<file path="src/rtl/bnn_weight_streamer_if.sv">
// Weight byte handshake plus the nibble/strobe load bus that feeds the BNN core.
// The streamer is the slave of the byte handshake and drives the load bus.
interface bnn_weight_streamer_if;
    logic [7:0] in_data;
    logic       in_valid;
    logic       in_ready;
    logic [3:0] load_nibble;
    logic       load_en;

    modport master (
        output in_data,
        output in_valid,
        input  in_ready,
        input  load_nibble,
        input  load_en
    );

    modport slave (
        input  in_data,
        input  in_valid,
        output in_ready,
        output load_nibble,
        output load_en
    );
endinterface

</file>
<file path="src/rtl/bnn_weight_streamer.sv">
// Serialises weight bytes onto the BNN core's 4-bit load bus, low nibble first, and
// stops after exactly NUM_NEURONS bytes so the core's neuron index stays aligned.
module bnn_weight_streamer #(
    parameter int NUM_NEURONS = 20,
    parameter int GAP_CYCLES  = 0
) (
    input  logic                 clk,
    input  logic                 rst_n,
    input  logic                 ena,
    input  logic                 start,
    input  logic                 abort,
    bnn_weight_streamer_if.slave bus,
    output logic                 busy,
    output logic                 done,
    output logic [4:0]           byte_count
);

    typedef enum logic [2:0] {
        S_IDLE,
        S_FETCH,
        S_LO,
        S_HI,
        S_GAP,
        S_FIN
    } state_e;

    localparam logic [4:0] LastCount = 5'(NUM_NEURONS);
    localparam logic [3:0] GapLast   = 4'(GAP_CYCLES - 1);
    localparam bit         UseGap    = (GAP_CYCLES > 0);

    state_e     state_d, state_q;
    logic [7:0] dataByte_d, dataByte_q;
    logic [4:0] byteCount_d, byteCount_q;
    logic [3:0] gapCount_d, gapCount_q;
    logic [4:0] countInc;

    logic       ready_q;
    logic       loadEn_q;
    logic [3:0] nibble_q;
    logic       busy_q;
    logic       done_q;

    assign countInc = byteCount_q + 5'd1;

    // Abort bypasses ena. Aborting between LO and the end of HI leaves the core holding
    // half a byte; only a core reset recovers from that.
    always_comb begin
        state_d     = state_q;
        dataByte_d  = dataByte_q;
        byteCount_d = byteCount_q;
        gapCount_d  = gapCount_q;
        if (abort) begin
            state_d    = S_IDLE;
            gapCount_d = 4'd0;
        end else if (ena) begin
            case (state_q)
                S_IDLE: begin
                    if (start) begin
                        state_d     = S_FETCH;
                        byteCount_d = 5'd0;
                    end
                end
                S_FETCH: begin
                    if (bus.in_valid) begin
                        dataByte_d = bus.in_data;
                        state_d    = S_LO;
                    end
                end
                S_LO: state_d = S_HI;
                S_HI: begin
                    byteCount_d = countInc;
                    gapCount_d  = 4'd0;
                    if (countInc == LastCount) begin
                        state_d = S_FIN;
                    end else if (UseGap) begin
                        state_d = S_GAP;
                    end else begin
                        state_d = S_FETCH;
                    end
                end
                S_GAP: begin
                    if (gapCount_q == GapLast) begin
                        state_d    = S_FETCH;
                        gapCount_d = 4'd0;
                    end else begin
                        gapCount_d = gapCount_q + 4'd1;
                    end
                end
                S_FIN:   state_d = S_IDLE;
                default: state_d = S_IDLE;
            endcase
        end
    end

    // Outputs are decoded from the next state so they come straight out of flops and
    // line up with the state they describe.
    always_ff @(posedge clk or negedge rst_n) begin
        if (!rst_n) begin
            state_q     <= S_IDLE;
            dataByte_q  <= 8'd0;
            byteCount_q <= 5'd0;
            gapCount_q  <= 4'd0;
            ready_q     <= 1'b0;
            loadEn_q    <= 1'b0;
            nibble_q    <= 4'd0;
            busy_q      <= 1'b0;
            done_q      <= 1'b0;
        end else begin
            state_q     <= state_d;
            dataByte_q  <= dataByte_d;
            byteCount_q <= byteCount_d;
            gapCount_q  <= gapCount_d;
            ready_q     <= (state_d == S_FETCH);
            loadEn_q    <= (state_d == S_LO) || (state_d == S_HI);
            nibble_q    <= (state_d == S_LO) ? dataByte_d[3:0] :
                           (state_d == S_HI) ? dataByte_d[7:4] : 4'd0;
            busy_q      <= (state_d != S_IDLE);
            done_q      <= (state_d == S_FIN);
        end
    end

    assign bus.in_ready    = ready_q;
    assign bus.load_en     = loadEn_q;
    assign bus.load_nibble = nibble_q;
    assign busy            = busy_q;
    assign done            = done_q;
    assign byte_count      = byteCount_q;

endmodule
</file>
<file path="src/flat_wrapper.sv">
// flat-port wrapper written by rule: the top's interface ports become plain ports
module bnn_weight_streamer_flat 
#(
    parameter int NUM_NEURONS = 20,
    parameter int GAP_CYCLES  = 0
)
  (clk, rst_n, ena, start, abort, busy, done, byte_count, bus_in_data, bus_in_valid, bus_in_ready, bus_load_nibble, bus_load_en);
  bnn_weight_streamer_if bus_i ();
  input  logic clk;
  input  logic rst_n;
  input  logic ena;
  input  logic start;
  input  logic abort;
  output logic busy;
  output logic done;
  output logic [4:0] byte_count;
  input wire logic [$bits(bus_i.in_data)-1:0] bus_in_data;
  input wire logic [$bits(bus_i.in_valid)-1:0] bus_in_valid;
  output wire logic [$bits(bus_i.in_ready)-1:0] bus_in_ready;
  output wire logic [$bits(bus_i.load_nibble)-1:0] bus_load_nibble;
  output wire logic [$bits(bus_i.load_en)-1:0] bus_load_en;
  assign bus_i.in_data = bus_in_data;
  assign bus_i.in_valid = bus_in_valid;
  assign bus_in_ready = bus_i.in_ready;
  assign bus_load_nibble = bus_i.load_nibble;
  assign bus_load_en = bus_i.load_en;
  bnn_weight_streamer #(.NUM_NEURONS(NUM_NEURONS), .GAP_CYCLES(GAP_CYCLES)) u_core (.clk(clk), .rst_n(rst_n), .ena(ena), .start(start), .abort(abort), .bus(bus_i), .busy(busy), .done(done), .byte_count(byte_count));
endmodule
</file>
<file path="config.mk">
export PLATFORM = asap7
export DESIGN_NAME = bnn_weight_streamer_flat
export DESIGN_NICKNAME = d
export VERILOG_FILES = /design/src/rtl/bnn_weight_streamer_if.sv /design/src/rtl/bnn_weight_streamer.sv /design/src/flat_wrapper.sv
export SDC_FILE = /design/constraint.sdc
export NUM_CORES = 1
export LEC_CHECK = 0
export ABC_AREA = 1
export BUFFER_PORTS_ARGS = -buffer_cell BUFx2_ASAP7_75t_R
export CAP_MARGIN = 20
export CORE_ASPECT_RATIO = 0.6
export CORE_MARGIN = 1
export CORE_UTILIZATION = 40
export CORNER = WC
export CTS_CLUSTER_DIAMETER = 40
export DETAILED_ROUTE_END_ITERATION = 8
export MAX_ROUTING_LAYER = M5
export PLACE_DENSITY = 0.69
export SETUP_SLACK_MARGIN = 50.0
export SKIP_LAST_GASP = 1
export SLEW_MARGIN = 20
export SYNTH_ARGS = -nofsm -noshare
export SYNTH_HDL_FRONTEND = slang
export SYNTH_SLANG_ARGS = --single-unit
</file>
<file path="constraint.sdc">
# times in ps, capacitances in fF
create_clock -name clk -period 420 [get_ports clk]
set_input_delay 42 -clock clk [delete_from_list [all_inputs] [get_ports clk]]
set_output_delay 42 -clock clk [all_outputs]
set_load 1 [all_outputs]
</file>
Yosys cells after proc, flatten, opt, wreduce, memory -nomap -nowiden
Cells that the tools add are included.
W data, S select, Z words.
Storage, ports and cells
  register bits: 28
  input port bits: 14
  output and inout port bits: 13
Cells by class
  add/subtract/negate cells: 2
  equality and inequality tests: 11
  muxes and demuxes: 19
  bitwise logic cells: 1
  reduce and logical (&&, ||, !) cells: 8
Operators by type and width (count)
  $mux W8: 4
  $mux W4: 5
  $mux W3: 6
  $pmux W3 S5: 1
  $eq A3 B2 Y1 const B: 4
  $pmux W5 S2: 1
  $pmux W4 S2: 1
  $eq A3 B1 Y1 const B: 2
  $eq A3 B3 Y1 const B: 2
  $reduce_bool A3 Y1: 2
  $add A5 B1 Y5 const B: 1
  $eq A5 B5 Y1 const B: 1
  $mux W5: 1
  $add A4 B1 Y4 const B: 1
  $eq A4 B4 Y1 const B: 1
  $reduce_and A4 Y1: 1
  $reduce_bool A2 Y1: 2
  $logic_not A3 Y1: 1
  $ne A2 B2 Y1 const B: 1
  $reduce_and A2 Y1: 1
  $logic_or A1 B1 Y1: 1
  $not A1 Y1: 1

Logic depth before layout (Yosys ltp)
Gate-level depths: netlist of the first run.
  depth after elaboration: 9
  depth in mapped cells: 9
  depth with buffers taken out: 9

Worst setup path after synthesis of the first run
No wires, ideal clock.
  path kind: register to register
  start point: register u_core.state_q[0]
  end point: register u_core.ready_q, in the netlist u_core.bus.in_ready
  arrival time: 343.7 ps
  required time: 384.0 ps
  slack: 40.3 ps
  cell stages (with the launch flop): 8
  path buffers: 1
  clock period less this slack: 379.7 ps
  path through: DFFASRHQNx1 -> BUFx6f -> NAND2x1 -> NOR2x1 -> AOI21x1 -> INVx1 -> OAI21x1 -> AND3x1
Between the ends
  longest elaborated chain between the ends: 5
  elaborated cells between the ends (all ways): 12
Ends and longest elaborated chain
  start, declared: RTL line bnn_weight_streamer.sv:31  | state_e state_d, state_q;
  start signal, assigned: RTL line bnn_weight_streamer.sv:109  | state_q <= state_d;
  $eq A3 B3 Y1, or another cell as far along: RTL line bnn_weight_streamer.sv:56  | case (state_q)
  $pmux W3 S5: RTL line bnn_weight_streamer.sv:56
  $mux W3 *: RTL line bnn_weight_streamer.sv:55  | end else if (ena) begin
  $mux W3 *: RTL line bnn_weight_streamer.sv:52  | if (abort) begin
  $eq A3 B1 Y1 *: RTL line bnn_weight_streamer.sv:113  | ready_q <= (state_d == S_FETCH);
  end signal, assigned: RTL line bnn_weight_streamer.sv:113
  end, declared: RTL line bnn_weight_streamer.sv:37  | logic ready_q;
Every way passes the cells marked *; elsewhere a longest branch is shown, timed or not.
A chain may end at the register's enable or synchronous reset.

Final worst setup path of the first run
  start point: register u_core.state_q[1]
  end point: register u_core.nibble_q[1], in the netlist u_core.bus.load_nibble[1]
Between the ends
  longest elaborated chain between the ends: 7
  elaborated cells between the ends (all ways): 18
Ends and longest elaborated chain
  $eq A3 B3 Y1, or another cell as far along: RTL line bnn_weight_streamer.sv:56
  $pmux W3 S5: RTL line bnn_weight_streamer.sv:56
  $mux W3: RTL line bnn_weight_streamer.sv:55
  $mux W3: RTL line bnn_weight_streamer.sv:52
  $eq A3 B2 Y1: RTL line bnn_weight_streamer.sv:116  | (state_d == S_HI) ? dataByte_d[7:4] : 4'd0;
  $mux W4: RTL line bnn_weight_streamer.sv:116
  $mux W4 *: RTL line bnn_weight_streamer.sv:115  | nibble_q <= (state_d == S_LO) ? dataByte_d[3:0] :
  end signal, assigned: RTL line bnn_weight_streamer.sv:115
  end, declared: RTL line bnn_weight_streamer.sv:39  | logic [3:0] nibble_q;
Marks and branches as above.

==> flow_summary.rst, run 1 <==
.. list-table::
   :header-rows: 1

   * - Metric
     - Value
   * - Result of the run
     - completed
   * - CORE AREA
     - 59.7 um2
   * - Fin Clk Skew
     - 9.27 ps
   * - I/O pin cnt
     - 27
   * - Unique masters post-synth
     - 26
   * - Logic depth of the worst setup path including buffers
     - 8
   * - Antenna Violating Nets Remaining
     - 0
   * - Most used DFF post-synth
     - DFFASRHQNx1_ASAP7_75t_R
   * - Switching pwr
     - 64.2 uW
   * - Total inserted antenna cells
     - 0
   * - Final hold viol count
     - 0
   * - Total power density per cell area
     - 5280 nW/um2
   * - Setup violation total in the final timing report
     - 0
   * - CP top delay family
     - flip-flops
   * - Max Clk Rate
     - 2.54 GHz
   * - Die footprint
     - 97.3 um2
   * - Starting density of the core
     - 40.9%
   * - Uppermost signal routing layer after detailed routing
     - M5
   * - Total global routing overflow
     - 0
   * - Setup Total Neg Slack
     - 0 ps
   * - Worst slew slack as a fraction of its limit
     - 39.4%
   * - Final-report max-slew violation count
     - 0
   * - Detailed-placement wirelength estimate
     - 315 um
   * - Synth area leader
     - DFFASRHQNx1_ASAP7_75t_R
   * - Cell Int Power
     - 101 uW
   * - Worst endpoint required time
     - 474 ps
   * - Reported max-cap violation count
     - 0
   * - Cells after Synth
     - 175
   * - Detailed-route DRC error count
     - 0
   * - Total number of clock tree sinks
     - 28
   * - M3 layer wire length in the routed design
     - 173 um
   * - Hold slack
     - 3.78 ps
   * - M2 wire length
     - 191 um
   * - Slack of the worst reg-to-reg path
     - 26 ps
   * - Final worst-path setup slack
     - 26.3 ps
   * - Crit path top cell by count
     - OAI21x1_ASAP7_75t_R
   * - Clock power share
     - 15.6%
   * - Share of the clock period used by the worst path
     - 93.7%
   * - Clock transition at the registers of the reported paths
     - 77 ps
   * - H-tree lvl count
     - 1
   * - Clock tree from TritonCTS
     - done
   * - Startpoint class of the critical path
     - register
   * - Sw Ratio
     - 38.8%
   * - Buffers and inverters on the worst path
     - 2
   * - Fraction of layout cells with a size suffix above 1
     - 33.7%
   * - Maximum fanout encountered on the critical timing path
     - 5
   * - Worst-path cell with the longest stage delay
     - DFFASRHQNx1_ASAP7_75t_R
   * - Via-to-Cell Ratio
     - 5.56
   * - Worst skew pair latency
     - 80 ps
   * - Netlist area before placement
     - 24.4 um2
   * - Via count of the first global-routing pass
     - 1569
   * - Port Buf Inserts
     - 26
   * - Synth-to-layout area growth
     - 28.4%
   * - 1st-iter DRT viols
     - 27
   * - Combined global-route utilization of all metal layers
     - 7.27%
   * - Average wire per cell in the routed design
     - 1.40 um
   * - Share of total power in sequential cells
     - 45.0%
   * - Placement Rows
     - 22
   * - Clock Path Buffers
     - 2
   * - Routed wl M4
     - 41 um
   * - Total iterations of the first detailed-routing run
     - 5
   * - Chip width
     - 12.1 um
   * - First-pass GRT wire length
     - 714 um
   * - RSZ-0062 raised after global routing
     - yes
   * - Final period demand of the worst path
     - 394 ps
   * - Number of synthesized register bits
     - 28
   * - Worst setup EP type
     - register
   * - Fraction of the yosys area taken by sequential cells
     - 43.5%
   * - Final #Nets
     - 273
   * - Data arrival at the endpoint of the critical path
     - 448 ps
   * - Clock buffer count from CTS
     - 3
   * - Number of cells on the worst reg-to-reg path
     - 8
   * - Pleak
     - 304 nW
   * - Root Buffer
     - BUFx2_ASAP7_75t_R
   * - Via Count
     - 1679
   * - Top post-synthesis cells by area
     - DFFASRHQNx1_ASAP7_75t_R (43%), OAI21x1_ASAP7_75t_R (9.6%), NAND3x1_ASAP7_75t_R (7.9%)
   * - Worst VDD drop
     - 0.00251 V
   * - Worst-Margin Slew
     - 194 ps
   * - Setup slack after placement
     - 6.41 ps
   * - Share of async-settable or async-resettable flops after synthesis
     - 100%
   * - Leading cell type by number of instances after synthesis
     - INVx1_ASAP7_75t_R
   * - Chip height
     - 8.05 um
   * - Average cell area after synthesis
     - 0.140 um2
   * - FF-to-FF End
     - u_core.bus.load_nibble[1]$_DFF_PN0_
   * - Pin count of the biggest net entering global routing
     - 29
   * - HP Class
     - primary input to asynchronous set/reset pin
   * - Max stage delay on crit path
     - 142 ps
   * - Weighted congestion reported at the end of routability-driven placement
     - 0.536
   * - Number of warnings issued by yosys
     - 1
   * - Logic pwr share
     - 39.3%
   * - Crit path kind
     - register to register
   * - Most used standard cells in the synthesized netlist
     - INVx1_ASAP7_75t_R (37), DFFASRHQNx1_ASAP7_75t_R (28), OAI21x1_ASAP7_75t_R (20)
   * - Critical path, cell by cell
     - NAND2x2 -> NOR2x2 -> AOI21x1 -> INVx1 -> OAI21x1 -> BUFx6f -> NAND3x1 -> OAI21x1
   * - Startpoint of the worst-slack reg-to-reg timing path
     - u_core.state_q[1]$_DFF_PN0_
   * - Total Routed Length
     - 422 um
   * - Share of Yosys cell area claimed by the top area cell type
     - 43.5%
   * - Worst setup path startpoint
     - u_core.state_q[1]$_DFF_PN0_
   * - CP Capture Point
     - u_core.bus.load_nibble[1]$_DFF_PN0_
==> timing repair <==
| item | CTS | global route |
|---|---|---|
| hold buffers | 9 | 0 |
| hold endpoints to repair | 40 | 0 |
| resized for setup | 9 | 3 |
| endpoints found under the setup margin | 24 | 19 |
| cloned | 1 | 0 |
| pin swaps | 6 | 3 |
| setup buffers | 13 | 3 |
==> kinds of logic (layout without fill, tap and decap cells) <==
logic type             after synthesis  in the layout  synth area share (%)
AOI/OAI and AO/OA                   40             40                  18.4
buffers and inverters               49            104                  11.7
DFF                                 28             28                  43.5
other                                1             28                 0.179
and+or+nand+nor                     57             58                  26.3
==> power by group through the flow <==
stage                     logic [mW]  registers (mW)  clock network [mW]
after floorplan               0.0415          0.0772                   0
after global placement        0.0536          0.0777                   0
after detailed placement      0.0540          0.0777                   0
after CTS                     0.0622          0.0753              0.0266
after global routing          0.0690          0.0756              0.0282
final                         0.0652          0.0746              0.0259
==> registers in the layout, indices dropped and copies added (netlist names) <==
register / count
u_core.busy: 1
u_core.dataByte_q: 8
u_core.bus.load_en: 1
u_core.done: 1
u_core.state_q: 3
u_core.gapCount_q: 4
u_core.byte_count: 5
u_core.bus.load_nibble: 4
u_core.bus.in_ready: 1
==> metrics by stage <==
stage | utilization (%) | instance area, um2 | instances | power [mW]
floorplan | - | 25.7 | 202 | 0.119
global placement | 47.8 | 28.5 | 272 | 0.131
detailed placement | 47.8 | 28.5 | 272 | 0.132
CTS | 51.9 | 31.0 | 299 | 0.164
global route | 52.6 | 31.4 | 302 | 0.173
finish | 52.6 | 31.4 | 302 | 0.166
==> how the worst min path moves through the flow <==
stage                                              start  cells past startpoint                        endpoint
after floorplan                                    rst_n                      0   u_core.bus.in_ready$_DFF_PN0_
final                                              rst_n                      2  u_core.dataByte_q[4]$_DFF_PN0_
after global placement    u_core.dataByte_q[0]$_DFF_PN0_                      1  u_core.dataByte_q[0]$_DFF_PN0_
after CTS                                          abort                      4    u_core.bus.load_en$_DFF_PN0_
after global routing                               abort                      4    u_core.bus.load_en$_DFF_PN0_
after detailed placement  u_core.dataByte_q[2]$_DFF_PN0_                      1  u_core.dataByte_q[2]$_DFF_PN0_
==> cell type report <==
type / instances / area (um2)
Inverter: 43 / 2.00
Multi-Input combinational cell: 98 / 11.5
Tap cell: 44 / 1.28
Timing Repair Buffer: 57 / 4.40
Fill cell: 328 / 28.3
Clock inverter: 1 / 0.0729
Clock buffer: 3 / 0.219
Sequential cell: 28 / 10.6
Tie cell: 28 / 1.22
==> routing by layer <==
layer | track usage [%] | vias up
M5 | 1.37 | 0
M4 | 1.91 | 18
M7 | - | -
M6 | - | 0
M3 | 9.11 | 89
M2 | 15.2 | 890
M1 | - | 682
==> cell usage in the layout (no fill, tap or decap), drive strengths merged <==
master / n
AOI21: 10
NAND2: 16
AO32: 2
AND2: 7
BUF: 60
OAI21: 20
AND3: 4
OA21: 4
OR4: 1
DFFASRHQN: 28
NAND3: 12
OR3: 1
NOR3: 4
AND4: 1
NOR2: 12
INV: 44
AO21: 4
TIEHI: 28
(Power assumes the default switching activity.)
==> run 2: changes to the inputs <==
--- a/config.mk
+++ b/config.mk
@@ -10,12 +10,12 @@
 export CAP_MARGIN = 20
 export CORE_ASPECT_RATIO = 0.6
 export CORE_MARGIN = 1
-export CORE_UTILIZATION = 40
+export CORE_UTILIZATION = 35
 export CORNER = WC
 export CTS_CLUSTER_DIAMETER = 40
 export DETAILED_ROUTE_END_ITERATION = 8
 export MAX_ROUTING_LAYER = M5
-export PLACE_DENSITY = 0.69
+export PLACE_DENSITY = 0.63
 export SETUP_SLACK_MARGIN = 50.0
 export SKIP_LAST_GASP = 1
 export SLEW_MARGIN = 20
==> run 2 against run 1 <==
Design area decreased by 1.1%. Routed wire length increased by 2.1%. First-iteration DRC count decreased by 19%. Clock power increased by 17%. Worst setup slack improved by 14 ps. Sequential share of layout area increased by 0.37 points. Register-to-register slack improved by 14 ps. Utilization decreased by 6.1 points. Via count unchanged. Global-route usage decreased by 0.43 points. Cell count decreased by 1.3%. Total power increased by 1.5%. Largest cell class unchanged. Highest routed layer unchanged.
==> flow_summary.rst, run 2 (synthesis gave the netlist of run 1 again) <==
.. list-table::
   :header-rows: 1

   * - Metric
     - Value
   * - Result of the run
     - completed (unchanged)
   * - Worst-Margin Slew
     - 196 ps (was 194 ps)
   * - Maximum fanout encountered on the critical timing path
     - 4 (was 5)
   * - Setup Total Neg Slack
     - 0 ps (unchanged)
   * - Switching pwr
     - 63.7 uW (was 64.2 uW)
   * - Setup slack after placement
     - 5.49 ps (was 6.41 ps)
   * - Worst VDD drop
     - 0.00297 V (was 0.00251 V)
   * - Weighted congestion reported at the end of routability-driven placement
     - 0.518 (was 0.536)
   * - Pleak
     - 304 nW (about the same)
   * - Logic pwr share
     - 37.2% (was 39.3%)
   * - HP Class
     - primary input to register (was primary input to asynchronous set/reset pin)
   * - Starting density of the core
     - 36.6% (was 40.9%)
   * - Post-layout instance area
     - 31.0 um2 (was 31.4 um2)
   * - Via count of the first global-routing pass
     - 1513 (was 1569)
   * - Via Count
     - 1679 (unchanged)
   * - Post-place instance area
     - 28.5 um2 (about the same)
   * - Cell Int Power
     - 104 uW (was 101 uW)
   * - Root Buffer
     - BUFx4_ASAP7_75t_R (was BUFx2_ASAP7_75t_R)
   * - Clock Path Buffers
     - 2 (unchanged)
   * - Detailed-route DRC error count
     - 0 (unchanged)
   * - Reported max-cap violation count
     - 0 (unchanged)
   * - Worst skew pair latency
     - 81 ps (was 80 ps)
   * - Largest reg by FF count
     - u_core.dataByte_q (unchanged)
   * - Number of cells on the worst reg-to-reg path
     - 7 (was 8)
   * - Finished Layout Cells
     - 298 (was 302)
   * - Fraction of layout cells with a size suffix above 1
     - 31.3% (was 33.7%)
   * - Share of total power in sequential cells
     - 44.9% (was 45.0%)
   * - Sw Ratio
     - 37.9% (was 38.8%)
   * - Total Routed Length
     - 431 um (was 422 um)
   * - Max reg flops
     - 8 (unchanged)
   * - Worst Hold Launch
     - bus_in_data[4]
   * - Port Buf Inserts
     - 26 (unchanged)
   * - Clock buffer count from CTS
     - 3 (unchanged)
   * - Total number of clock tree sinks
     - 28 (unchanged)
   * - Detailed-placement wirelength estimate
     - 315 um (about the same)
   * - Leading cell type in the layout, fill and taps excluded
     - BUFx2_ASAP7_75t_R (unchanged)
   * - Share of the clock period used by the worst path
     - 90.4% (was 93.7%)
   * - Worst setup EP type
     - register (unchanged)
   * - Most frequent cells in the layout
     - BUFx2_ASAP7_75t_R (43), INVx1_ASAP7_75t_R (37), DFFASRHQNx1_ASAP7_75t_R (28), TIEHIx1_ASAP7_75t_R (28), OAI21x1_ASAP7_75t_R (20) (was BUFx2_ASAP7_75t_R (51), INVx1_ASAP7_75t_R (37), DFFASRHQNx1_ASAP7_75t_R (28), TIEHIx1_ASAP7_75t_R (28), OAI21x1_ASAP7_75t_R (20))
   * - First-pass GRT wire length
     - 716 um (was 714 um)
   * - Crit path kind
     - register to register (unchanged)
   * - Total power density per cell area
     - 5420 nW/um2 (was 5280 nW/um2)
   * - Fin Clk Skew
     - 5.35 ps (was 9.27 ps)
   * - Chip width
     - 12.8 um (was 12.1 um)
   * - Startpoint class of the critical path
     - register (unchanged)
   * - Total inserted antenna cells
     - 0 (unchanged)
   * - Worst setup path startpoint
     - u_core.state_q[2]$_DFF_PN0_ (was u_core.state_q[1]$_DFF_PN0_)
   * - Final #Nets
     - 267 (was 273)
   * - FF-to-FF End
     - u_core.byte_count[2]$_DFFE_PN0P_ (was u_core.bus.load_nibble[1]$_DFF_PN0_)
   * - H-tree lvl count
     - 1 (unchanged)
   * - 1st-iter DRT viols
     - 22 (was 27)
   * - Die footprint
     - 108 um2 (was 97.3 um2)
   * - Total global routing overflow
     - 0 (unchanged)
   * - Slack of the worst reg-to-reg path
     - 40 ps (was 26 ps)
   * - Clock transition at the registers of the reported paths
     - 45 ps (was 77 ps)
   * - Worst endpoint required time
     - 476 ps (was 474 ps)
   * - Hold path depth
     - 5
   * - Final hold viol count
     - 0 (unchanged)
   * - Inst Count DP
     - 273 (was 272)
   * - End of the worst hold path
     - u_core.dataByte_q[4]$_DFF_PN0_
   * - Placement Rows
     - 23 (was 22)
   * - Clock power share
     - 17.9% (was 15.6%)
   * - Combined global-route utilization of all metal layers
     - 6.84% (was 7.27%)
   * - Final worst-path setup slack
     - 40.3 ps (was 26.3 ps)
   * - Startpoint of the worst-slack reg-to-reg timing path
     - u_core.state_q[2]$_DFF_PN0_ (was u_core.state_q[1]$_DFF_PN0_)
   * - Max Clk Rate
     - 2.63 GHz (was 2.54 GHz)
   * - Average wire per cell in the routed design
     - 1.45 um (was 1.40 um)
   * - Pin count of the biggest net entering global routing
     - 29 (unchanged)
   * - Antenna Violating Nets Remaining
     - 0 (unchanged)
   * - Final period demand of the worst path
     - 380 ps (was 394 ps)
   * - Data arrival at the endpoint of the critical path
     - 436 ps (was 448 ps)
   * - Chip height
     - 8.47 um (was 8.05 um)
   * - RSZ-0062 raised after global routing
     - yes (unchanged)
   * - CORE AREA
     - 66.7 um2 (was 59.7 um2)
   * - Synth-to-layout area growth
     - 27.0% (was 28.4%)
   * - I/O pin cnt
     - 27 (unchanged)
   * - Setup violation total in the final timing report
     - 0 (unchanged)
   * - Via-to-Cell Ratio
     - 5.63 (was 5.56)
   * - Total iterations of the first detailed-routing run
     - 2 (was 5)
   * - Final-report max-slew violation count
     - 0 (unchanged)
   * - Clock tree from TritonCTS
     - done (unchanged)
   * - Worst slew slack as a fraction of its limit
     - 38.7% (was 39.4%)
run 2: cell count changes in the layout (fill, tap and decap cells not counted), sizes merged:
cell,previous run,this run
AND2,7,6
BUF,60,55
run 2: per-stage QoR:
stage	total power [mW]	utilization [%]	hold slack, ps
after floorplan	0.119	-	13.8
after detailed placement	0.131	42.7	80.9
final	0.168	46.5	3.39
after CTS	0.168	45.7	2.33
after global placement	0.131	42.7	80.6
after global routing	0.175	46.5	2.06
run 2: worst max path at each step:
stage	endpoint	slack [ps]
2_1_floorplan	u_core.bus.in_ready$_DFF_PN0_	42
5_1_grt	u_core.done$_DFF_PN0_	27
3_5_place_dp	u_core.bus.in_ready$_DFF_PN0_	5
3_3_place_gp	u_core.bus.in_ready$_DFF_PN0_	12
6_report	u_core.byte_count[2]$_DFFE_PN0P_	40
4_1_cts	u_core.done$_DFF_PN0_	38
run 2: worst max-delay path: stages (launching register included):
cell	delay [ps]
DFFASRHQNx1_ASAP7_75t_R	112
BUFx3_ASAP7_75t_R	45
NAND2x1_ASAP7_75t_R	20
NOR2x1_ASAP7_75t_R	30
NAND2x1_ASAP7_75t_R	29
OA21x2_ASAP7_75t_R	46
OR3x1_ASAP7_75t_R	34
AND3x1_ASAP7_75t_R	39
run 2: power groups by stage:
stage / clock (mW) / sequential [mW] / combinational, mW
detailed placement: 0 / 0.0785 / 0.0526
CTS: 0.0311 / 0.0756 / 0.0613
global route: 0.0326 / 0.0764 / 0.0662
floorplan: 0 / 0.0772 / 0.0415
global placement: 0 / 0.0784 / 0.0524
finish: 0.0302 / 0.0755 / 0.0625
run 2: area by class of cell:
type	instances	area (um2)
fillers	347	35.7
multi-input cells	97	11.3
flip-flops and latches	28	10.6
repair buffers	52	4.16
inverters	43	2.03
well taps	46	1.34
tie cells	28	1.22
clock buffers	3	0.306
clock inverters	1	0.0729
run 2: repair_timing:
action,4_1_cts,5_1_grt
setup buffers,11,5
hold buffers,5,0
endpoints found under the setup margin,20,12
gates resized for setup,10,1
pin swaps,12,11
hold endpoints to repair,32,0
run 2: routing by layer:
layer | up-vias | routed length, um | part of all wire [%] | global-route usage (%)
M3 | 78 | 178 | 41 | 9.13
M6 | 0 | 0 | 0 | -
M2 | 911 | 199 | 46 | 13.1
M5 | 0 | 19 | 4.4 | 1.54
M7 | - | 0 | 0 | -
M4 | 21 | 34 | 7.9 | 1.95
M1 | 669 | - | - | -
==> run 3: changes to the inputs <==
--- a/config.mk
+++ b/config.mk
@@ -8,6 +8,8 @@
 export ABC_AREA = 1
 export BUFFER_PORTS_ARGS = -buffer_cell BUFx2_ASAP7_75t_R
 export CAP_MARGIN = 20
+export CELL_PAD_IN_SITES_DETAIL_PLACEMENT = 1
+export CELL_PAD_IN_SITES_GLOBAL_PLACEMENT = 2
 export CORE_ASPECT_RATIO = 0.6
 export CORE_MARGIN = 1
 export CORE_UTILIZATION = 35
@@ -15,7 +17,7 @@
 export CTS_CLUSTER_DIAMETER = 40
 export DETAILED_ROUTE_END_ITERATION = 8
 export MAX_ROUTING_LAYER = M5
-export PLACE_DENSITY = 0.63
+export PLACE_DENSITY = 0.83
 export SETUP_SLACK_MARGIN = 50.0
 export SKIP_LAST_GASP = 1
 export SLEW_MARGIN = 20
==> run 3 against run 2 <==
Global-route usage up 0.54 points. Design area rose by 1.8%. Fmax grew 0.10%. Sequential share of layout area decreased by 0.62 points. Hold slack gained 4.2 ps. Critical path depth up 1. Routed wire length increased by 10%. Combinational power grew 11%. Non-clock buffer count is 6 higher. Sequential power down 0.9%. Clock power decreased by 7.6%. Largest power group unchanged. Highest routed layer unchanged.
==> flow_summary.rst, run 3 (synthesis gave the netlist of run 1 again) <==
.. list-table::
   :header-rows: 1

   * - Metric
     - Value
   * - Footprint of the multi-input gates
     - 11.4 um2 (was 11.3 um2)
   * - Worst VDD drop
     - 0.00276 V (was 0.00297 V)
   * - Most frequent cells in the layout
     - BUFx2_ASAP7_75t_R (48), INVx1_ASAP7_75t_R (36), DFFASRHQNx1_ASAP7_75t_R (28), TIEHIx1_ASAP7_75t_R (28), OAI21x1_ASAP7_75t_R (20) (was BUFx2_ASAP7_75t_R (43), INVx1_ASAP7_75t_R (37), DFFASRHQNx1_ASAP7_75t_R (28), TIEHIx1_ASAP7_75t_R (28), OAI21x1_ASAP7_75t_R (20))
   * - Crit path kind
     - register to register (unchanged)
   * - Fraction of layout cells with a size suffix above 1
     - 34.2% (was 31.3%)
   * - Total Routed Length
     - 476 um (was 431 um)
   * - Slack of the worst reg-to-reg path
     - 41 ps (was 40 ps)
   * - 1st-iter DRT viols
     - 45 (was 22)
   * - CP Capture Point
     - u_core.bus.load_nibble[0]$_DFF_PN0_ (was u_core.byte_count[2]$_DFFE_PN0P_)
   * - CORE AREA
     - 66.7 um2 (unchanged)
   * - Pin count of the biggest net entering global routing
     - 29 (unchanged)
   * - Placement Rows
     - 23 (unchanged)
   * - Average wire per cell in the routed design
     - 1.57 um (was 1.45 um)
   * - Setup Total Neg Slack
     - 0 ps (unchanged)
   * - Total inserted antenna cells
     - 0 (unchanged)
   * - Worst endpoint required time
     - 471 ps (was 476 ps)
   * - Via Count
     - 1731 (was 1679)
   * - Register area
     - 10.6 um2 (unchanged)
   * - Final-report max-slew violation count
     - 0 (unchanged)
   * - Overall power of the completed layout
     - 172 uW (was 168 uW)
   * - Clock power share
     - 16.2% (was 17.9%)
   * - Root Buffer
     - BUFx4_ASAP7_75t_R (unchanged)
   * - First-pass GRT wire length
     - 789 um (was 716 um)
   * - Detailed-route DRC error count
     - 0 (unchanged)
   * - Final hold viol count
     - 0 (unchanged)
   * - Sw Ratio
     - 37.4% (was 37.9%)
   * - Worst slew slack as a fraction of its limit
     - 39.2% (was 38.7%)
   * - Clock transition at the registers of the reported paths
     - 44 ps (was 45 ps)
   * - Largest reg by FF count
     - u_core.dataByte_q (unchanged)
   * - H-tree lvl count
     - 1 (unchanged)
   * - FF-to-FF End
     - u_core.bus.load_nibble[0]$_DFF_PN0_ (was u_core.byte_count[2]$_DFFE_PN0P_)
   * - Chip height
     - 8.47 um (unchanged)
   * - Share of the clock period used by the worst path
     - 90.3% (was 90.4%)
   * - Chip width
     - 12.8 um (unchanged)
   * - Die footprint
     - 108 um2 (unchanged)
   * - Detailed-placement wirelength estimate
     - 348 um (was 315 um)
   * - Number of cells on the worst reg-to-reg path
     - 8 (was 7)
   * - Final #Nets
     - 273 (was 267)
   * - Fin Clk Skew
     - 5.61 ps (was 5.35 ps)
   * - Setup violation total in the final timing report
     - 0 (unchanged)
   * - Final period demand of the worst path
     - 379 ps (was 380 ps)
   * - Via-to-Cell Ratio
     - 5.71 (was 5.63)
   * - Switching pwr
     - 64.3 uW (was 63.7 uW)
   * - Hold slack
     - 7.60 ps (was 3.39 ps)
   * - Total power density per cell area
     - 5450 nW/um2 (was 5420 nW/um2)
   * - Max reg flops
     - 8 (unchanged)
   * - Startpoint of the worst-slack reg-to-reg timing path
     - u_core.state_q[0]$_DFF_PN0_ (was u_core.state_q[2]$_DFF_PN0_)
   * - Via count of the first global-routing pass
     - 1693 (was 1513)
   * - Antenna Violating Nets Remaining
     - 0 (unchanged)
   * - Worst-Margin Slew
     - 195 ps (was 196 ps)
   * - Port Buf Inserts
     - 26 (unchanged)
   * - Starting density of the core
     - 36.6% (unchanged)
   * - Logic pwr share
     - 40.3% (was 37.2%)
   * - Worst Hold Launch
     - bus_in_data[4] (unchanged)
   * - Finished Layout Cells
     - 303 (was 298)
   * - Total iterations of the first detailed-routing run
     - 3 (was 2)
   * - Cell Int Power
     - 108 uW (was 104 uW)
   * - Worst setup path startpoint
     - u_core.state_q[0]$_DFF_PN0_ (was u_core.state_q[2]$_DFF_PN0_)
   * - Synth-to-layout area growth
     - 29.4% (was 27.0%)
   * - Result of the run
     - completed (unchanged)
   * - Worst setup EP type
     - register (unchanged)
   * - Weighted congestion reported at the end of routability-driven placement
     - 0.531 (was 0.518)
   * - Reported max-cap violation count
     - 0 (unchanged)
   * - Max Clk Rate
     - 2.64 GHz (was 2.63 GHz)
   * - Maximum fanout encountered on the critical timing path
     - 5 (was 4)
   * - Share of total power in sequential cells
     - 43.5% (was 44.9%)
   * - Inst Count DP
     - 273 (unchanged)
   * - Clock tree from TritonCTS
     - done (unchanged)
   * - Leading cell type in the layout, fill and taps excluded
     - BUFx2_ASAP7_75t_R (unchanged)
   * - Total global routing overflow
     - 0 (unchanged)
   * - Layout filler cell count
     - 471 (was 347)
   * - Clock Path Buffers
     - 2 (unchanged)
   * - Worst skew pair latency
     - 80 ps (was 81 ps)
   * - Total number of clock tree sinks
     - 28 (unchanged)
   * - Startpoint class of the critical path
     - register (unchanged)
   * - Pleak
     - 311 nW (was 304 nW)
   * - RSZ-0062 raised after global routing
     - yes (unchanged)
   * - Combined global-route utilization of all metal layers
     - 7.38% (was 6.84%)
   * - I/O pin cnt
     - 27 (unchanged)
   * - HP Class
     - primary input to register (unchanged)
   * - Clock buffer count from CTS
     - 3 (unchanged)
   * - Data arrival at the endpoint of the critical path
     - 431 ps (was 436 ps)
run 3: cell count changes in the layout (fill, tap and decap cells not counted):
| cell | change |
|---|---|
| BUFx2_ASAP7_75t_R | +5 |
| NOR2x1_ASAP7_75t_R | -2 |
| NOR2x2_ASAP7_75t_R | +2 |
| AND2x2_ASAP7_75t_R | +1 |
| AND2x4_ASAP7_75t_R | -1 |
| BUFx6f_ASAP7_75t_R | +1 |
| INVx1_ASAP7_75t_R | -1 |
| INVx2_ASAP7_75t_R | +1 |
| INVx3_ASAP7_75t_R | -1 |
| NAND2x1_ASAP7_75t_R | -1 |
| NAND2x2_ASAP7_75t_R | +1 |
run 3: area by class of cell:
| type | count | share of cell area (%) |
|---|---|---|
| Sequential cell | 28 | 33.6 |
| Inverter | 43 | 6.46 |
| Multi-Input combinational cell | 97 | 36.1 |
| Clock buffer | 3 | 0.969 |
| Timing Repair Buffer | 58 | 14.8 |
| Tie cell | 28 | 3.88 |
| Tap cell | 46 | 4.25 |
run 3: worst min-delay path by stage:
stage	endpoint	slack, ps	cells after the start
floorplan	u_core.bus.in_ready$_DFF_PN0_	14	0
global placement	u_core.dataByte_q[0]$_DFF_PN0_	80	1
detailed placement	u_core.dataByte_q[0]$_DFF_PN0_	81	1
CTS	u_core.dataByte_q[4]$_DFF_PN0_	7	5
global route	u_core.dataByte_q[6]$_DFF_PN0_	7	5
finish	u_core.dataByte_q[4]$_DFF_PN0_	8	5
run 3: worst max-delay path: stages, from the launching register on:
cell and delay (ps):
DFFASRHQNx1_ASAP7_75t_R 99, BUFx6f_ASAP7_75t_R 39, NAND2x2_ASAP7_75t_R 28, NOR2x2_ASAP7_75t_R 30
NAND3x1_ASAP7_75t_R 28, NAND2x1_ASAP7_75t_R 30, AOI21x1_ASAP7_75t_R 51, NAND3x1_ASAP7_75t_R 29
OAI21x1_ASAP7_75t_R 14
run 3: power groups by stage:
stage | sequential, mW | clock (mW) | combinational [mW]
after global placement | 0.0786 | 0 | 0.0519
after global routing | 0.0756 | 0.0300 | 0.0736
after floorplan | 0.0772 | 0 | 0.0415
after CTS | 0.0752 | 0.0286 | 0.0666
after detailed placement | 0.0790 | 0 | 0.0520
final | 0.0748 | 0.0279 | 0.0694
run 3: per-layer routing:
metal,vias to the layer above,wire length [um],global-route usage [%]
M1,680,-,-
M2,959,219,14.0
M3,76,211,10.7
M4,16,32,1.81
M5,0,13,1.01
M6,0,0,-
M7,-,0,-
run 3: timing repair:
action / 4_1_cts / 5_1_grt
pin swaps: 14 / 9
setup buffers: 15 / 7
gates resized for setup: 10 / 4
hold endpoints to repair: 32 / 0
hold buffers: 5 / 0
endpoints found under the setup margin: 21 / 12
run 3: metrics by stage:
step           utilization, %  setup WS (ps)  area (um2)
2_1_floorplan               -           42.2        25.7
3_3_place_gp             42.6           6.88        28.4
3_5_place_dp             42.6           1.73        28.4
4_1_cts                  46.4           39.5        30.9
5_1_grt                  47.3           28.4        31.6
6_report                 47.3           40.7        31.6
